$ cat config.mk
export PLATFORM = asap7
export DESIGN_NAME = img_rect_gen
export DESIGN_NICKNAME = d
export VERILOG_FILES = /design/src/rtl/img_rect_gen.sv
export SDC_FILE = /design/constraint.sdc
export NUM_CORES = 1
export LEC_CHECK = 0
export BUFFER_PORTS_ARGS = -buffer_cell BUFx4_ASAP7_75t_R
export CORE_ASPECT_RATIO = 0.5
export CORE_MARGIN = 0.75
export CORE_UTILIZATION = 50
export CORNER = BC
export CTS_BUF_LIST = BUFx16f_ASAP7_75t_R
export CTS_CLUSTER_SIZE = 12
export DETAILED_ROUTE_END_ITERATION = 16
export PLACE_DENSITY = 0.68
export RECOVER_POWER = 50
export SKIP_LAST_GASP = 1
export SLEW_MARGIN = 20
export SYNTH_ARGS = -nofsm -noshare
export SYNTH_HDL_FRONTEND = slang
export SYNTH_SLANG_ARGS = --single-unit
$ cat constraint.sdc
# times in ps, capacitances in fF
create_clock -name clk -period 369 [get_ports clk]
set_clock_uncertainty 20 [all_clocks]
set_input_delay 73.8 -clock clk [delete_from_list [all_inputs] [get_ports clk]]
set_output_delay 73.8 -clock clk [all_outputs]
set_load 2 [all_outputs]
$ cat src/rtl/img_rect_gen.sv
`default_nettype none
// ============================================================================
//  Module   : img_rect_gen
//  Purpose  : Raster-position pixel source for the VGA core. Colour comes from
//             programmable rectangles over a background, colour bars or a
//             checkerboard. Settings are double-buffered and are committed
//             only at frame boundaries.
//  Revision : 1.0  initial release
// ============================================================================
module img_rect_gen #(
    parameter int                  H_PIXELS   = 640,
    parameter int                  V_LINES    = 480,
    parameter int                  CH_W       = 1,
    parameter int                  NUM_RECTS  = 4,
    parameter logic [3*CH_W-1:0]   BG_COLOR   = {{CH_W{1'b1}}, {CH_W{1'b0}}, {CH_W{1'b1}}},
    parameter int                  CHECK_LOG2 = 4,
    localparam int                 X_W        = $clog2(H_PIXELS),
    localparam int                 Y_W        = $clog2(V_LINES),
    localparam int                 PIX_W      = 3 * CH_W,
    localparam int                 IDX_W      = (NUM_RECTS > 1) ? $clog2(NUM_RECTS) : 1
) (
    input  logic             clk,
    input  logic             reset,
    input  logic             i_fetch_next_pixel,
    input  logic             i_frame_start,
    input  logic             i_cfg_we,
    input  logic [IDX_W-1:0] i_cfg_idx,
    input  logic             i_cfg_en,
    input  logic [X_W-1:0]   i_cfg_x0,
    input  logic [X_W-1:0]   i_cfg_x1,
    input  logic [Y_W-1:0]   i_cfg_y0,
    input  logic [Y_W-1:0]   i_cfg_y1,
    input  logic [PIX_W-1:0] i_cfg_color,
    input  logic [1:0]       i_mode,
    output logic [PIX_W-1:0] o_pixel_rgb,
    output logic [X_W-1:0]   o_x,
    output logic [Y_W-1:0]   o_y,
    output logic             o_frame_done
);

    localparam int BAR_W = H_PIXELS / 8;
    localparam int BC_W  = (BAR_W > 1) ? $clog2(BAR_W) : 1;

    localparam logic [1:0] MODE_RECT  = 2'd0;
    localparam logic [1:0] MODE_BARS  = 2'd1;
    localparam logic [1:0] MODE_CHECK = 2'd2;

    typedef struct packed {
        logic             en;
        logic [X_W-1:0]   x0;
        logic [X_W-1:0]   x1;
        logic [Y_W-1:0]   y0;
        logic [Y_W-1:0]   y1;
        logic [PIX_W-1:0] color;
    } rect_t;

    logic [X_W-1:0]  x_q, x_d;
    logic [Y_W-1:0]  y_q, y_d;
    logic [2:0]      b_q, b_d;
    logic [BC_W-1:0] bcnt_q, bcnt_d;
    logic            done_q, done_d;
    logic [1:0]      mode_sh_q, mode_act_q;

    logic            w_last_x;
    logic            w_last_y;
    logic            w_commit;

    logic [NUM_RECTS-1:0]            w_hit;
    logic [NUM_RECTS-1:0][PIX_W-1:0] w_col;
    logic [PIX_W-1:0]                w_pix;

    assign w_last_x = (x_q == X_W'(H_PIXELS - 1));
    assign w_last_y = (y_q == Y_W'(V_LINES - 1));
    // Frame start always commits; otherwise only a fetch that wraps the frame does.
    assign w_commit = i_frame_start | (i_fetch_next_pixel & w_last_x & w_last_y);

    // Next raster position, bar counter and frame-done pulse; frame start beats fetch.
    always_comb begin
        x_d    = x_q;
        y_d    = y_q;
        b_d    = b_q;
        bcnt_d = bcnt_q;
        done_d = 1'b0;
        if (i_frame_start) begin
            x_d    = '0;
            y_d    = '0;
            b_d    = '0;
            bcnt_d = '0;
        end else if (i_fetch_next_pixel) begin
            if (w_last_x) begin
                x_d    = '0;
                b_d    = '0;
                bcnt_d = '0;
                y_d    = w_last_y ? '0 : y_q + 1'b1;
                done_d = w_last_y;
            end else begin
                x_d = x_q + 1'b1;
                if (bcnt_q == BC_W'(BAR_W - 1)) begin
                    bcnt_d = '0;
                    b_d    = b_q + 1'b1;
                end else begin
                    bcnt_d = bcnt_q + 1'b1;
                end
            end
        end
    end

    // Position state registers.
    always_ff @(posedge clk) begin
        if (reset) begin
            x_q    <= '0;
            y_q    <= '0;
            b_q    <= '0;
            bcnt_q <= '0;
            done_q <= 1'b0;
        end else begin
            x_q    <= x_d;
            y_q    <= y_d;
            b_q    <= b_d;
            bcnt_q <= bcnt_d;
            done_q <= done_d;
        end
    end

    // Mode shadow follows the input every cycle; active copy takes the pre-update shadow on commit.
    always_ff @(posedge clk) begin
        if (reset) begin
            mode_sh_q  <= MODE_RECT;
            mode_act_q <= MODE_RECT;
        end else begin
            mode_sh_q <= i_mode;
            if (w_commit) begin
                mode_act_q <= mode_sh_q;
            end
        end
    end

    generate
        for (genvar k = 0; k < NUM_RECTS; k++) begin : g_rect
            rect_t sh_q;
            rect_t act_q;
            logic  w_sel;

            assign w_sel = i_cfg_we && (i_cfg_idx == IDX_W'(k));

            // Shadow written by config port; active copies the old shadow on commit.
            always_ff @(posedge clk) begin
                if (reset) begin
                    sh_q  <= '0;
                    act_q <= '0;
                end else begin
                    if (w_commit) begin
                        act_q <= sh_q;
                    end
                    if (w_sel) begin
                        sh_q <= '{en: i_cfg_en, x0: i_cfg_x0, x1: i_cfg_x1,
                                  y0: i_cfg_y0, y1: i_cfg_y1, color: i_cfg_color};
                    end
                end
            end

            // Inverted bounds fail one of the compares, so they never hit.
            assign w_hit[k] = act_q.en &&
                              (x_q >= act_q.x0) && (x_q <= act_q.x1) &&
                              (y_q >= act_q.y0) && (y_q <= act_q.y1);
            assign w_col[k] = act_q.color;
        end
    endgenerate

    // Pixel colour from registered state only; scanning down makes the lowest hit index win.
    always_comb begin
        logic             rect_hit;
        logic [PIX_W-1:0] rect_col;
        logic [PIX_W-1:0] check_col;
        logic [PIX_W-1:0] bars_col;
        rect_hit  = 1'b0;
        rect_col  = '0;
        check_col = {PIX_W{x_q[CHECK_LOG2] ^ y_q[CHECK_LOG2]}};
        bars_col  = {{CH_W{b_q[2]}}, {CH_W{b_q[1]}}, {CH_W{b_q[0]}}};
        for (int k = NUM_RECTS - 1; k >= 0; k--) begin
            if (w_hit[k]) begin
                rect_hit = 1'b1;
                rect_col = w_col[k];
            end
        end
        case (mode_act_q)
            MODE_RECT:  w_pix = rect_hit ? rect_col : BG_COLOR;
            MODE_BARS:  w_pix = bars_col;
            MODE_CHECK: w_pix = check_col;
            default:    w_pix = rect_hit ? rect_col : check_col;
        endcase
    end

    assign o_pixel_rgb  = w_pix;
    assign o_x          = x_q;
    assign o_y          = y_q;
    assign o_frame_done = done_q;

endmodule
`default_nettype wire

==> key figures <==
Run status
  – Outcome: finished with violations
  – Violated checks: negative setup slack

Setup path
  – Start-to-end type of the worst setup path: reg2out
  – Data required time of the worst path: 275 ps
  – Depth of the worst register-to-register path: 14
  – Startpoint type of the worst setup path: flop
  – Worst R2R Setup Slack: 7 ps
  – Crit path DAT: 341 ps
  – Kind of capture point of the worst setup path: output pin
  – Max Fanout on Critical Path: 3

Timing
  – Post-route minimum period: 435 ps
  – Final critical-path share of the clock period: 118%
  – Max_slew headroom: 4.18%
  – FMAX: 2.30 GHz
  – Final count of negative-setup-slack endpoints: 3
  – Number of hold violations in the final report: 0
  – Worst Slack Setup Final: -65.6 ps
  – Unrepaired setup endpoints after global routing: yes
  – Fin. max-slew vios: 0
  – Measured slew at the worst slew-check pin: 307 ps

Global route
  – Global-route wire length before repair: 8.00 mm
  – Total congestion overflow after global routing: 0
  – Largest net degree at the start of global routing: 108
  – Number of global-route vias before repair: 15.2k
  – Global-route usage over all layers: 10.6%

Placed design
  – Placed Cells incl. Taps: 2071
  – Instance area after placement: 268 sq um
  – Final weighted congestion in routability-driven placement: 0.581
  – HPWL after DPL: 3.68 mm
  – Port Buf Inserts: 73

Clock tree
  – Insertion delay to the later sink of the worst-skew pair: 59 ps
  – Clock buffer count from CTS: 36
  – Clock sinks: 370
  – Clock Tree Root: BUFx16f_ASAP7_75t_R
  – # H-tree levels: 2
  – Clock buffer depth: 3
  – CTS tree: built
  – Clock slew at reported path FFs: 10 ps

Synthesis
  – Post-synthesis sequential area ratio: 42.8%
  – Synth top area share: 42.8%
  – Number of register bits inferred by synthesis: 370
  – Total of warnings raised by yosys: 1
  – Average cell area after synthesis: 0.137 sq um
  – Main area contributors after synthesis: DFFHQNx1_ASAP7_75t_R (43%), OA211x2_ASAP7_75t_R (17%), NAND2x1_ASAP7_75t_R (13%), XNOR2x2_ASAP7_75t_R (3.6%), INVx1_ASAP7_75t_R (3.5%)
  – Primary flip-flop cell chosen by synthesis mapping: DFFHQNx1_ASAP7_75t_R
  – Cells after Synth: 1842
  – Net count after synthesis: 1893
  – Cell area after technology mapping: 252 sq um
  – Post-synthesis cell type count: 43
  – Async set-or-reset flop fraction in the synthesized netlist: 0%
  – Top cell type by total area after synthesis: DFFHQNx1_ASAP7_75t_R

Power
  – Pwr Density: 13000 nW/um^2
  – Max rail drop VDD: 4.38 mV
  – Leak pwr: 0.193 uW

Final layout
  – Layout net count: 2024
  – Number of diodes added for antenna fixing: 0
  – Final instance area: 281 sq um
  – Area grow syn2layout: 11.4%
  – Share of cells above drive strength 1: 41.9%
  – Commonest non-fill, non-tap cell in the layout: OA211x2_ASAP7_75t_R
  – Most frequent cells in the layout: OA211x2_ASAP7_75t_R (370), NAND2x1_ASAP7_75t_R (369), DFFHQNx1_ASAP7_75t_R (368)
  – Final cell count without fillers: 2122

Floorplan
  – Placeable core region: 496 sq um
  – Initial Utilization: 50.8%
  – Total number of placement rows: 58
  – Full die area: 578 sq um
  – Chip Width: 33.3 um
  – Ports: 74
  – Height of the die: 17.4 um

Drt
  – Initial detailed-routing violation count: 507
  – First drt pass iteration count: 4
  – DRT antenna net count: 0
  – DRC Markers: 0
  – Via total after detailed routing: 17.2k
  – Routed wire length per instance: 2.45 um
  – Total wire length after detailed routing: 5.19 mm
  – Vias per inst: 8.11

Run
  – # Max-Cap Violations: 0

Hold path
  – Worst min-delay path class: in2reg
  – Hold path cells: 2
timing repair:
| action | 4_1_cts | 5_1_grt |
|---|---|---|
| pin swaps | 13 | 15 |
| setup buffers | 1 | 9 |
| hold buffers | 0 | 0 |
| endpoints found under the setup margin | 11 | 119 |
| resized for setup | 6 | 9 |
through the flow:
| stage | total power [uW] | hold WS, ps | utilization [%] | TNS [ps] | worst slack [ps] |
|---|---|---|---|---|---|
| after global routing | 3730 | 9.68 | 56.6 | -262 | -76.4 |
| after floorplan | 2070 | 23.8 | - | 0 | 0.190 |
| after global placement | 2150 | 24.7 | 53.9 | -17.9 | -6.87 |
| after detailed placement | 2150 | 25.6 | 53.9 | -25.0 | -9.22 |
| final | 3650 | 11.8 | 56.6 | -192 | -65.6 |
| after CTS | 3650 | 8.02 | 56.4 | -213 | -70.6 |
report_power, final:
| group | total (uW) | leakage (uW) | switching [uW] | internal, uW |
|---|---|---|---|---|
| logic | 440 | 0.121 | 195 | 245 |
| clock network | 1520 | 0.0124 | 606 | 914 |
| registers | 1690 | 0.0603 | 68.2 | 1620 |
sequential cells by signal (all words and copies together) (netlist names):
register      cells
o_frame_done      1
o_x              10
g_rect.sh_q     168
bcnt_q            7
o_y               9
g_rect.act_q    168
b_q               3
mode_sh_q         2
mode_act_q        2
per-layer routing:
layer  wire, um  track usage, %
M7            0               0
M6           11               0
M5          109            1.69
M4          380            2.08
M3         2450            20.9
M2         2240            27.0
cell type report:
type,instances,area (sq um)
Inverter,205,9.08
Sequential cell,370,108
Tap cell,146,4.26
Clock inverter,4,0.394
Multi-Input combinational cell,1124,123
Clock buffer,37,11.9
Fill cell,2597,216
Timing Repair Buffer,236,24.2
logic make-up after synthesis:
group / share of synthesized area [%]
DFF: 42.8
xor gates and xnor gates: 4.07
adders and majority gates: 1.15
buffers and inverters: 8.39
AOI/OAI and AO/OA: 25.9
and+or+nand+nor: 17.7
cell usage after synthesis (all sizes together) (4+ instances only):
cell type,count
OR4,11
AOI221,6
INV,205
MAJ,22
BUF,143
OR3,20
AO221,20
XOR2,8
OAI22,6
OR2,10
AOI21,4
NAND2,370
AND2,37
AND4,8
OAI21,13
OA21,11
AO22,24
AND3,27
XNOR2,56
OA211,370
AND5,4
AOI22,14
OA222,9
NOR2,11
AOI211,6
AO21,41
DFFHQN,370
path summary, 6_finish.rpt:
check	end	start
worst min register to register	bcnt_q[3]	bcnt_q[3]
worst min-delay path	mode_sh_q[1]	i_mode[1]
worst max register to register	g_rect[3].act_q[31]	o_x[2]
worst max-delay path	o_pixel_rgb[0]	o_x[8]
critical path: stages (launching register included):
cell and delay (ps):
DFFHQNx1_ASAP7_75t_R 38, BUFx3_ASAP7_75t_R 18, XNOR2x2_ASAP7_75t_R 24, OA211x2_ASAP7_75t_R 27
OA211x2_ASAP7_75t_R 28, AO221x1_ASAP7_75t_R 22, AOI221x1_ASAP7_75t_R 17, BUFx3_ASAP7_75t_R 18
AOI21x1_ASAP7_75t_R 10, AOI221x1_ASAP7_75t_R 13, AOI211x1_ASAP7_75t_R 12, AOI211x1_ASAP7_75t_R 13
AO221x1_ASAP7_75t_R 24, BUFx4f_ASAP7_75t_R 14
Note: power is estimated with default switching activity, not from simulation.
